File: src/rtl/clause_sched_ctrl.sv
// clause_sched_ctrl: sequencer for the convolutional clause-evaluation array.
// Walks every (class, clause) pair for one inference. For each clause it lets
// the clause data settle, enables evaluation until the patch scan finishes,
// drains the output pipeline, then adds the clause output into a signed class
// vote. Even clauses vote positively and odd clauses vote negatively. At the
// end it reports the argmax class and that class's sum.
//
// Optional build macro: CLAUSE_SCHED_SUM_OUT_EN adds the class_sum and
// class_sum_valid outputs, which report each class vote as it completes.
//
// Ports:
//   clk, rst        clock; synchronous active-high reset
//   start           one-cycle pulse; starts an inference when idle
//   clauses         runtime clauses per class (clamped to CLAUSEN)
//   scan_done       last patch window issued (honoured only in RUN)
//   clause_op       OR-reduced clause output from the array
//   class_no        class address to the array
//   clause_no       clause address to the array
//   clause_act      clause-evaluation enable (low clears match pipeline)
//   img_rst         one-cycle pulse at inference start
//   busy            inference in progress
//   done            one-cycle pulse, result valid
//   pred_class      winning class, held until next done
//   pred_sum        winning class sum, held until next done
//   class_sum       (optional) completed sum of the current class
//   class_sum_valid (optional) class_sum update strobe
`timescale 1ns/1ps
module clause_sched_ctrl #(
  parameter int unsigned CLAUSEN  = 10,
  parameter int unsigned CLASSN   = 5,
  parameter int unsigned BRAM_LAT = 2,
  parameter int unsigned OP_LAT   = 3,
  parameter int unsigned SUM_W    = $clog2(CLAUSEN) + 2
) (
  input  logic                          clk,
  input  logic                          rst,
  input  logic                          start,
  input  logic [$clog2(CLAUSEN):0]      clauses,
  input  logic                          scan_done,
  input  logic                          clause_op,
  output logic [$clog2(CLASSN)-1:0]     class_no,
  output logic [$clog2(CLAUSEN):0]      clause_no,
  output logic                          clause_act,
  output logic                          img_rst,
  output logic                          busy,
  output logic                          done,
  output logic [$clog2(CLASSN)-1:0]     pred_class,
`ifdef CLAUSE_SCHED_SUM_OUT_EN
  output logic signed [SUM_W-1:0]       class_sum,
  output logic                          class_sum_valid,
`endif
  output logic signed [SUM_W-1:0]       pred_sum
);

  localparam int unsigned CLA_W = $clog2(CLAUSEN) + 1;
  localparam int unsigned CLS_W = $clog2(CLASSN);
  localparam int unsigned CNT_W = 3;
  localparam logic signed [SUM_W-1:0] SUM_MIN = {1'b1, {(SUM_W-1){1'b0}}};

  typedef enum logic [2:0] {
    S_IDLE,
    S_SETTLE,
    S_RUN,
    S_DRAIN,
    S_ACCUM,
    S_CLASS_END,
    S_FIN
  } state_t;

  state_t state, state_nxt;

  logic [CNT_W-1:0]        cnt, cnt_d;
  logic [CLA_W-1:0]        clauses_q, clauses_d;
  logic [CLA_W-1:0]        clauses_clamp;
  logic [CLA_W-1:0]        clause_no_d;
  logic [CLS_W-1:0]        class_no_d;
  logic                    op_q, op_d;
  logic signed [SUM_W-1:0] op_ext;
  logic signed [SUM_W-1:0] acc, acc_d;
  logic signed [SUM_W-1:0] best_sum, best_sum_d;
  logic [CLS_W-1:0]        best_class, best_class_d;
  logic [CLS_W-1:0]        pred_class_d;
  logic signed [SUM_W-1:0] pred_sum_d;
  logic                    clause_act_d, img_rst_d, busy_d, done_d;
  logic                    last_clause, last_class;
  logic                    settle_end, drain_end;

  assign clauses_clamp = (clauses > CLA_W'(CLAUSEN)) ? CLA_W'(CLAUSEN) : clauses;
  assign last_clause   = (clause_no == clauses_q - CLA_W'(1));
  assign last_class    = (class_no == CLS_W'(CLASSN - 1));
  assign settle_end    = (cnt == CNT_W'(BRAM_LAT - 1));
  assign drain_end     = (cnt == CNT_W'(OP_LAT - 1));
  assign op_ext        = SUM_W'(op_q);

  // State register
  always_ff @(posedge clk) begin
    if (rst) state <= S_IDLE;
    else     state <= state_nxt;
  end

  // Next-state logic
  always_comb begin
    state_nxt = state;
    case (state)
      S_IDLE:      if (start) state_nxt = (clauses_clamp == '0) ? S_FIN : S_SETTLE;
      S_SETTLE:    if (settle_end) state_nxt = S_RUN;
      S_RUN:       if (scan_done) state_nxt = S_DRAIN;
      S_DRAIN:     if (drain_end) state_nxt = S_ACCUM;
      S_ACCUM:     state_nxt = last_clause ? S_CLASS_END : S_SETTLE;
      S_CLASS_END: state_nxt = last_class ? S_FIN : S_SETTLE;
      S_FIN:       state_nxt = S_IDLE;
      default:     state_nxt = S_IDLE;
    endcase
  end

  // Output and datapath next values; outputs are registered so they line up
  // with the state they describe (clause_act high exactly in RUN/DRAIN).
  always_comb begin
    cnt_d        = '0;
    clauses_d    = clauses_q;
    class_no_d   = class_no;
    clause_no_d  = clause_no;
    op_d         = op_q;
    acc_d        = acc;
    best_sum_d   = best_sum;
    best_class_d = best_class;
    pred_class_d = pred_class;
    pred_sum_d   = pred_sum;
    clause_act_d = (state_nxt == S_RUN) || (state_nxt == S_DRAIN);
    busy_d       = (state_nxt != S_IDLE);
    img_rst_d    = 1'b0;
    done_d       = 1'b0;
    case (state)
      S_IDLE: begin
        if (start) begin
          img_rst_d    = 1'b1;
          clauses_d    = clauses_clamp;
          class_no_d   = '0;
          clause_no_d  = '0;
          acc_d        = '0;
          best_sum_d   = SUM_MIN;
          best_class_d = '0;
        end
      end
      S_SETTLE: begin
        if (!settle_end) cnt_d = cnt + CNT_W'(1);
      end
      S_DRAIN: begin
        if (drain_end) op_d = clause_op;
        else           cnt_d = cnt + CNT_W'(1);
      end
      S_ACCUM: begin
        acc_d = clause_no[0] ? (acc - op_ext) : (acc + op_ext);
        if (!last_clause) clause_no_d = clause_no + CLA_W'(1);
      end
      S_CLASS_END: begin
        // Strict compare: on a tie the earlier (lower) class is kept.
        if (acc > best_sum) begin
          best_sum_d   = acc;
          best_class_d = class_no;
        end
        acc_d = '0;
        if (!last_class) begin
          class_no_d  = class_no + CLS_W'(1);
          clause_no_d = '0;
        end
      end
      S_FIN: begin
        done_d = 1'b1;
        // With no clauses best_sum still holds the sentinel; report zero.
        if (clauses_q == '0) begin
          pred_class_d = '0;
          pred_sum_d   = '0;
        end else begin
          pred_class_d = best_class;
          pred_sum_d   = best_sum;
        end
      end
      default: ;
    endcase
  end

  // Output and datapath registers
  always_ff @(posedge clk) begin
    if (rst) begin
      cnt        <= '0;
      clauses_q  <= '0;
      class_no   <= '0;
      clause_no  <= '0;
      op_q       <= 1'b0;
      acc        <= '0;
      best_sum   <= '0;
      best_class <= '0;
      pred_class <= '0;
      pred_sum   <= '0;
      clause_act <= 1'b0;
      busy       <= 1'b0;
      img_rst    <= 1'b0;
      done       <= 1'b0;
    end else begin
      cnt        <= cnt_d;
      clauses_q  <= clauses_d;
      class_no   <= class_no_d;
      clause_no  <= clause_no_d;
      op_q       <= op_d;
      acc        <= acc_d;
      best_sum   <= best_sum_d;
      best_class <= best_class_d;
      pred_class <= pred_class_d;
      pred_sum   <= pred_sum_d;
      clause_act <= clause_act_d;
      busy       <= busy_d;
      img_rst    <= img_rst_d;
      done       <= done_d;
    end
  end

`ifdef CLAUSE_SCHED_SUM_OUT_EN
  // Per-class vote export: acc is the finished class sum in CLASS_END.
  always_ff @(posedge clk) begin
    if (rst) begin
      class_sum       <= '0;
      class_sum_valid <= 1'b0;
    end else begin
      class_sum_valid <= (state == S_CLASS_END);
      if (state == S_CLASS_END) class_sum <= acc;
    end
  end
`else
  // Per-class sums are not exported in this build.
`endif

endmodule
File: config.mk
export PLATFORM = asap7
export DESIGN_NAME = clause_sched_ctrl
export DESIGN_NICKNAME = d
export VERILOG_FILES = /design/src/rtl/clause_sched_ctrl.sv
export SDC_FILE = /design/constraint.sdc
export NUM_CORES = 1
export LEC_CHECK = 0
export ABC_AREA = 1
export BUFFER_PORTS_ARGS = -buffer_cell BUFx4_ASAP7_75t_R
export CAP_MARGIN = 20
export CORE_UTILIZATION = 43
export CORNER = WC
export DETAILED_ROUTE_END_ITERATION = 7
export PLACE_DENSITY_LB_ADDON = 0.25
export SLEW_MARGIN = 20
export SYNTH_ARGS = -nofsm -noshare
export SYNTH_HDL_FRONTEND = slang
export SYNTH_SLANG_ARGS = --single-unit
File: constraint.sdc
# times in ps, capacitances in fF
create_clock -name clk -period 370 [get_ports clk]
set_input_delay 74 -clock clk [delete_from_list [all_inputs] [get_ports clk]]
set_output_delay 74 -clock clk [all_outputs]
set_load 1 [all_outputs]
==> results.sh, run 1 <==
export IMPL_ys_ff_latch=47
export IMPL_endpoint_kind="register"
export IMPL_dr_first_iter_drc_count=40
export IMPL_worstHoldPathType="in2reg"
export IMPL_synth_avg_cell_area_um2=0.1199
export IMPL_hold_viol_final=0
export IMPL_m2_length_um=331
export IMPL_final_cell_mix="INVx1, BUFx2, DFFHQNx1, BUFx4, AOI21x1"
export IMPL_path_clk_slew_ps=70
export IMPL_dpl_hpwl_um=643
export IMPL_maxCapViolations=0
export IMPL_ios=31
export IMPL_rsz0062_at_grt="yes"
export IMPL_vias=3104
export IMPL_synth_fp_nets=378
export IMPL_p_per_area_nw_per_um2=4285
export IMPL_cts_made_buffers=5
export IMPL_maxSlewViolCount=0
export IMPL_port_buffers=30
export IMPL_ys_seq_area_share_pct=31.14
export IMPL_whs_ps=8.222
export IMPL_ys_types=37
export IMPL_start_util_pct=43.87
export IMPL_maxSlewHeadroom_pct=53.63
export IMPL_irDropWorstVdd_mv=2.096
export IMPL_grt_first_pass_wirelength_mm=1.356
export IMPL_drc=0
export IMPL_max_freq_mhz=2526
export IMPL_placementRows=37
export IMPL_finalNetCount=460
export IMPL_ant_nets=0
export IMPL_dr_pass1_iters=3
export IMPL_ys_warn_count=1
export IMPL_layout_drive_gt1_share_pct=44.99
export IMPL_finalCritPeriodShare_pct=107.0
export IMPL_fp_dieArea_um2=146.8
export IMPL_tns_ps=-245.2
export IMPL_worst_pin_slew_ps=148.4
export IMPL_die_y_um=12.12
export IMPL_wl_m3_um=424
export IMPL_cp_max_fo=4
export IMPL_required_ps=435
export IMPL_cts_tree="built"
export IMPL_wirelength_um=813
export IMPL_setup_violations_final=13
export IMPL_htree_levels=2
export IMPL_grt_usage_pct=6.949
export IMPL_synth_area_um2=44.02
export IMPL_fin_crit_ps=396.0
export IMPL_m4WireLength_um=46
export IMPL_die_x_um=12.12
export IMPL_arrival_ps=461
export IMPL_clockBufferDepth=2
export IMPL_grt_pass1_vias=2997
export IMPL_clock_root_buffer="BUFx2"
export IMPL_setup_slack_ps=-25.96
export IMPL_via_per_inst=5.935
export IMPL_synthToLayoutAreaGrowth_pct=25.27
export IMPL_p_leak_nw=836.7
export IMPL_clock_sinks=47
export IMPL_core_um2=100.3
export IMPL_syn_inst=367
export IMPL_clock_latency_ps=86
export IMPL_fin_cells=523
export IMPL_dp_cells=496
export IMPL_grt_max_degree=25
export IMPL_gp_congestion=0.5106
export IMPL_fin_worst_skew_ps=12.37
export IMPL_grt_overflow=0
export IMPL_startpoint_type="register"
export IMPL_n_antenna_cell=0
export IMPL_wl_per_cell_um=1.554
export IMPL_fillers=555
export IMPL_violations="setup timing"
export IMPL_crit_type="reg2reg"
export IMPL_status="finished, violations left"
export IMPL_final_common_cell="INVx1"
## per-stage QoR
step / area [um^2] / utilization, % / power [mW] / setup WS, ps
6_report: 55.14 / 54.96 / 0.2363 / -25.96
5_1_grt: 55.14 / 54.96 / 0.2434 / -37.83
4_1_cts: 53.65 / 53.47 / 0.2349 / -26.77
3_5_place_dp: 51.39 / 51.22 / 0.1781 / -28.39
3_3_place_gp: 51.39 / 51.22 / 0.1776 / -21.70
2_1_floorplan: 44.28 / - / 0.1653 / -50.55
## cells by family after synthesis
family	Yosys count	share of synthesized area, %
adder cells (fa/ha/maj)	2	0.7618
flip-flops	47	31.14
AND/OR/NAND/NOR	99	24.68
buffers and inverters	105	13.32
XOR/XNOR	13	4.737
AO/OA/AOI/OAI	101	25.37
## synth_stat cells (all sizes together)
library cell | instances | area share [%]
AO31 | 1 | 0.53
NOR2 | 21 | 4.8
AO21 | 24 | 4.8
AO22 | 1 | 0.30
NAND3 | 17 | 6.5
MAJ | 1 | 0.30
AND2 | 11 | 2.2
AND4 | 1 | 0.23
OR2 | 1 | 0.20
AND5 | 2 | 0.53
XOR2 | 13 | 4.7
INV | 79 | 8.5
FA | 1 | 0.46
OA21 | 7 | 1.6
OAI21 | 23 | 6.1
BUF | 26 | 4.8
AOI211 | 1 | 0.40
AND3 | 10 | 2.3
OR3 | 12 | 2.4
OR4 | 1 | 0.23
NAND2 | 21 | 4.6
NOR3 | 2 | 0.73
DFFHQN | 47 | 31
AOI21 | 27 | 7.2
OA211 | 17 | 4.5
## routing by layer
metal | GRT usage [%] | share of wire, % | vias to the layer above
M3 | 14.94 | 52 | 110
M6 | 0 | 0 | 0
M4 | 1.675 | 5.7 | 16
M2 | 15.76 | 41 | 1652
M5 | 1.090 | 1.2 | 0
M7 | 0 | 0 | -
M1 | - | - | 1326
## worst max-delay path, cell delays in order (launching register included)
cell and delay [ps]:
DFFHQNx1 125, NAND3x2 45, NOR2x1 31, XOR2x2 55, NAND3x1 15, OAI21x1 27
BUFx3 40, OAI21x1 18, AOI21x1 20
## flip-flops by register name (all words and copies together) (netlist names), 3 cells and up
register,count
acc,6
best_sum,6
pred_sum,6
clause_no,5
clauses_q,4
best_class,3
class_no,3
cnt,3
pred_class,3
state,3
## final cells by class
cell class	count	area (um^2)	share of cell area (%)
clock buffer	6	0.5686	1.031
tap	74	2.158	3.913
multi-input combinational	215	24.95	45.24
timing repair inverter	1	0.1166	0.2115
inverter	79	4.053	7.351
sequential	47	13.72	24.88
timing repair buffer	100	9.477	17.19
clock inverter	1	0.1021	0.1851
## timing repair
item	CTS	global route
hold buffers	0	0
setup buffers	12	7
pin swaps	12	23
resized for setup	16	27
gates cloned	1	0
setup endpoints to repair	33	44
## power by group
| part | switching [mW] | total (mW) | internal [mW] |
|---|---|---|---|
| Clock | 0.0390 | 0.0604 | 0.0214 |
| Combinational | 0.0264 | 0.0516 | 0.0245 |
| Sequential | 0.00271 | 0.124 | 0.121 |
| Total | 0.0681 | 0.236 | 0.167 |
## final timing paths
| kind | from | endpoint | slack, ps | cells after the start |
|---|---|---|---|---|
| setup reg to reg | clauses_q[0] | clause_no[2] | -26 | 8 |
| hold / removal | rst | best_class[0] | 8 | 2 |
| hold reg to reg | class_no[1] | class_no[1] | 89 | 1 |
| setup / recovery | clauses_q[0] | clause_no[2] | -26 | 8 |
(Power assumes the default switching activity.)
==> run 2: changes to the inputs <==
==> constraint.sdc (replaced) <==
# times in ps, capacitances in fF
create_clock -name clk -period 320 [get_ports clk]
set_input_delay 64 -clock clk [delete_from_list [all_inputs] [get_ports clk]]
set_output_delay 64 -clock clk [all_outputs]
set_load 1 [all_outputs]
==> run 2 against run 1 <==
The flow still finishes with violations (setup timing). Die area unchanged. Setup slack worse by 59 ps. Global-route usage up 0.36 points. Worst hold slack better by 2.6 ps. Critical endpoint is now clause_no[0].
==> results.sh, run 2 (synthesis results as in run 1) <==
export IMPL_status="finished, violations left"
export IMPL_violations="setup timing"
export IMPL_die_x_um=12.12
export IMPL_wl_m3_um=428
export IMPL_finalCritPeriodShare_pct=126.4
export IMPL_crit_type="reg2reg"
export IMPL_wl_per_cell_um=1.469
export IMPL_fin_crit_ps=404.5
export IMPL_grt_usage_pct=7.308
export IMPL_grt_max_degree=25
export IMPL_p_leak_nw=961.8
export IMPL_stdcell_area_um2=59.87
export IMPL_gp_congestion=0.5376
export IMPL_worst_pin_slew_ps=176.0
export IMPL_dr_first_iter_drc_count=53
export IMPL_min_to="op_q"
export IMPL_r2r_end="clause_no[0]"
export IMPL_wirelength_um=836
export IMPL_die_y_um=12.12
export IMPL_clockBufferDepth=2
export IMPL_setup_violations_final=51
export IMPL_hold_viol_final=0
export IMPL_cts_tree="built"
export IMPL_drc=0
export IMPL_synthToLayoutAreaGrowth_pct=36.01
export IMPL_worstHoldPathType="in2reg"
export IMPL_start_util_pct=43.87
export IMPL_maxSlewViolCount=0
export IMPL_maxSlewHeadroom_pct=44.99
export IMPL_clock_latency_ps=91
export IMPL_fp_dieArea_um2=146.8
export IMPL_m2_length_um=334
export IMPL_dr_pass1_iters=3
export IMPL_grt_first_pass_wirelength_mm=1.430
export IMPL_rsz0062_at_grt="yes"
export IMPL_setup_slack_ps=-84.50
export IMPL_final_common_cell="BUFx2"
export IMPL_via_per_inst=5.942
export IMPL_post_dp_cell_area_um2=54.00
export IMPL_irDropWorstVdd_mv=1.946
export IMPL_rr_worst_depth=7
export IMPL_reg_largest_list="acc x6, best_sum x6, pred_sum x6"
export IMPL_placementRows=37
export IMPL_required_ps=386
export IMPL_arrival_ps=470
export IMPL_vias=3381
export IMPL_ff2ff_setup_slack_ps=-85
export IMPL_r2r_start="clauses_q[0]"
export IMPL_n_antenna_cell=0
export IMPL_grt_overflow=0
export IMPL_final_cell_mix="BUFx2, INVx1, DFFHQNx1, AOI21x1, BUFx3"
export IMPL_port_buffers=30
export IMPL_fin_worst_skew_ps=12.16
export IMPL_grt_pass1_vias=3314
export IMPL_htree_levels=2
export IMPL_core_um2=100.3
export IMPL_whs_ps=10.82
export IMPL_ios=31
export IMPL_max_freq_mhz=2472
export IMPL_cts_made_buffers=5
export IMPL_p_total_uw=297.8
export IMPL_startpoint_type="register"
export IMPL_finalNetCount=505
export IMPL_hold_start="clause_op"
export IMPL_hold_path_depth=2
export IMPL_cp_max_fo=4
export IMPL_layout_drive_gt1_share_pct=50.91
export IMPL_top_layer="M5"
export IMPL_ant_nets=0
export IMPL_p_per_area_nw_per_um2=4974
export IMPL_clock_root_buffer="BUFx2"
export IMPL_endpoint_kind="register"
export IMPL_path_clk_slew_ps=76
export IMPL_dpl_hpwl_um=633.6
export IMPL_clock_sinks=47
export IMPL_maxCapViolations=0
export IMPL_m4WireLength_um=55
-- run 2: changes by cell type in the layout (fill, tap and decap cells not counted), sizes merged --
| cell | change |
|---|---|
| BUF | +44 |
| CKINVDC | +1 |
| INV | +1 |
-- run 2: area by class of cell --
cell class,instances,area (um^2)
fill,538,40.47
clock inverter,2,0.3937
inverter,79,4.170
tap,74,2.158
timing repair inverter,2,0.1750
clock buffer,6,0.8019
multi-input combinational,215,25.19
sequential,47,13.71
timing repair buffer,144,13.27
-- run 2: routing by layer --
metal,GRT usage (%),vias to the layer above
M1,-,1417
M2,16.16,1805
M3,15.44,130
M4,1.999,29
M5,1.705,0
M6,0,0
M7,0,-
-- run 2: worst max path at each step --
| stage | start | end | slack [ps] | cells past startpoint |
|---|---|---|---|---|
| final | clauses_q[0] | clause_no[0] | -85 | 7 |
| after floorplan | state[2] | best_sum[5] | -101 | 10 |
| after global routing | clauses_q[1] | clause_no[2] | -96 | 9 |
| after global placement | clauses_q[1] | busy | -77 | 7 |
| after CTS | clauses_q[0] | clause_no[0] | -87 | 7 |
| after detailed placement | clauses_q[1] | busy | -82 | 7 |
-- run 2: per-stage QoR --
step | TNS, ps | setup slack (ps) | util (%) | instances
after detailed placement | -2071 | -82.03 | 53.82 | 525
after CTS | -2118 | -87.05 | 58.82 | 562
final | -2013 | -84.50 | 59.66 | 569
after floorplan | -2125 | -100.6 | - | 367
after global routing | -2650 | -96.17 | 59.66 | 569
after global placement | -1956 | -76.63 | 53.82 | 525
-- run 2: worst max-delay path, cell delays in order (launching register included) --
cell	delay (ps)
DFFHQNx1	121
NAND3x2	53
XOR2x2	49
XOR2x2	54
INVx2	13
AOI21x1	46
NAND3x1	28
AOI21x1	21
-- run 2: repair_timing --
item,in CTS,in global routing
setup buffers,27,9
cloned,2,0
setup endpoints to repair,53,57
gates resized for setup,66,14
endpoints found under the hold margin,1,0
hold buffers,1,0
pin swaps,38,17
-- run 2: power breakdown --
| group | switching (mW) | internal, mW |
|---|---|---|
| Combinational | 0.0320 | 0.0311 |
| Clock | 0.0496 | 0.0406 |
| Sequential | 0.00308 | 0.140 |
==> run 3: changes to the inputs <==
==> constraint.sdc (replaced) <==
# times in ps, capacitances in fF
create_clock -name clk -period 360 [get_ports clk]
set_input_delay 72 -clock clk [delete_from_list [all_inputs] [get_ports clk]]
set_output_delay 72 -clock clk [all_outputs]
set_load 1 [all_outputs]
==> run 3 against run 2 <==
The flow still finishes with violations (setup timing). Sequential power down 12%. Combinational power is 12% lower. Clock skew is 3.4 ps lower. Critical path depth up 1. Register-to-register slack better by 41 ps. Critical path type unchanged. Wire length decreased by 5.0%. Non-clock buffer count decreased by 23. Critical endpoint is now clause_no[3]. Via count decreased by 5.7%. First-iteration DRC count increased by 13%. Largest cell class unchanged. Sequential cell count unchanged.
==> results.sh, run 3 (synthesis results as in run 1) <==
export IMPL_status="finished, violations left"
export IMPL_violations="setup timing"
export IMPL_grt_first_pass_wirelength_mm=1.327
export IMPL_grt_pass1_vias=3142
export IMPL_port_buffers=30
export IMPL_finalNetCount=482
export IMPL_clock_sinks=47
export IMPL_via_per_inst=5.837
export IMPL_fin_worst_skew_ps=8.748
export IMPL_required_ps=420
export IMPL_arrival_ps=463
export IMPL_irDropWorstVdd_mv=2.014
export IMPL_m4WireLength_um=53
export IMPL_whs_ps=26.80
export IMPL_grt_overflow=0
export IMPL_synthToLayoutAreaGrowth_pct=29.55
export IMPL_clockBufferDepth=2
export IMPL_n_antenna_cell=0
export IMPL_fin_crit_ps=403.1
export IMPL_maxCapViolations=0
export IMPL_maxSlewHeadroom_pct=57.79
export IMPL_start_util_pct=43.87
export IMPL_ant_nets=0
export IMPL_setup_slack_ps=-43.14
export IMPL_clock_latency_ps=84
export IMPL_fp_dieArea_um2=146.8
export IMPL_core_um2=100.3
export IMPL_hold_viol_final=0
export IMPL_worst_pin_slew_ps=135.1
export IMPL_rsz0062_at_grt="yes"
export IMPL_setup_violations_final=23
export IMPL_post_dp_cell_area_um2=52.53
export IMPL_ios=31
export IMPL_ff2ff_setup_slack_ps=-43
export IMPL_p_total_uw=246.3
export IMPL_cts_tree="built"
export IMPL_final_cell_mix="BUFx2, INVx1, DFFHQNx1, BUFx4, AOI21x1"
export IMPL_startpoint_type="register"
export IMPL_cp_max_fo=4
export IMPL_placementRows=37
export IMPL_max_freq_mhz=2481
export IMPL_htree_levels=2
export IMPL_crit_type="reg2reg"
export IMPL_die_y_um=12.12
export IMPL_vias=3187
export IMPL_endpoint_kind="register"
export IMPL_drc=0
export IMPL_reg_largest_list="acc x6, best_sum x6, pred_sum x6"
export IMPL_clock_root_buffer="BUFx2"
export IMPL_p_per_area_nw_per_um2=4319
export IMPL_fillers=496
export IMPL_gp_congestion=0.5196
export IMPL_dr_first_iter_drc_count=60
export IMPL_stdcell_area_um2=57.02
export IMPL_finalCritPeriodShare_pct=112.0
export IMPL_wl_m3_um=418
export IMPL_layout_drive_gt1_share_pct=47.46
export IMPL_final_common_cell="BUFx2"
export IMPL_die_x_um=12.12
export IMPL_dr_pass1_iters=2
export IMPL_worstHoldPathType="in2reg"
export IMPL_wirelength_um=794
export IMPL_post_place_ws_ps=-49.28
export IMPL_maxSlewViolCount=0
export IMPL_grt_usage_pct=6.755
export IMPL_dpl_hpwl_um=624.6
export IMPL_grt_max_degree=21
export IMPL_hold_buffers=0
export IMPL_p_leak_nw=879.3
export IMPL_path_clk_slew_ps=66
export IMPL_m2_length_um=307
export IMPL_cts_made_buffers=5
export IMPL_wl_per_cell_um=1.454
-- run 3: cell types whose count changed in the layout (fill, tap and decap cells not counted), sizes merged --
cell / before / now
CKINVDC: 1 / 0
BUF: 150 / 129
INV: 82 / 81
-- run 3: worst paths after layout --
kind / cells past startpoint / from / endpoint
min reg2reg: 3 / best_class[0] / best_class[0]
max reg2reg: 8 / clauses_q[0] / clause_no[3]
max: 8 / clauses_q[0] / clause_no[3]
min: 2 / clause_op / op_q
-- run 3: area by class of cell --
class                   instances  area, um^2  share of cell area, %
clock buffers                   8      0.7144                  1.253
inverters                      79       4.097                  7.185
multi-input cells             215       25.09                  44.00
flip-flops and latches         47       13.71                  24.03
well taps                      74       2.158                  3.784
repair buffers                121       11.05                  19.38
repair inverters                2      0.2041                 0.3580
-- run 3: routing by layer --
| layer | GRT usage (%) | vias to the layer above | share of wire, % |
|---|---|---|---|
| M2 | 14.67 | 1677 | 39 |
| M6 | 0 | 0 | 0 |
| M7 | 0 | - | 0 |
| M1 | - | 1370 | - |
| M3 | 14.66 | 122 | 53 |
| M4 | 1.810 | 18 | 6.7 |
| M5 | 1.397 | 0 | 1.9 |
-- run 3: what timing repair did --
action | CTS | global route
setup buffers | 21 | 8
pin swaps | 24 | 20
gates resized for setup | 21 | 25
cloned | 1 | 1
endpoints found under the setup margin | 41 | 48
-- run 3: critical path: stages (launching register included) --
cell	delay, ps
DFFHQNx1	102
BUFx3	41
NAND3x2	26
XOR2x2	49
XOR2x2	54
INVx2	13
AOI21x1	45
NAND3x1	28
AOI21x1	20
-- run 3: report_power, final --
part	switching, mW	total [mW]	internal, mW	leakage [nW]
Combinational	0.0285	0.0563	0.0271	748
Clock	0.0382	0.0628	0.0245	10.8
Sequential	0.00245	0.127	0.125	121
-- run 3: metrics by stage --
stage	setup TNS (ps)	instances	utilization (%)
after CTS	-496.9	538	55.30
after global routing	-867.8	546	56.83
after detailed placement	-550.5	509	52.35
after floorplan	-630.7	367	-
after global placement	-387.6	509	52.35
final	-507.3	546	56.83
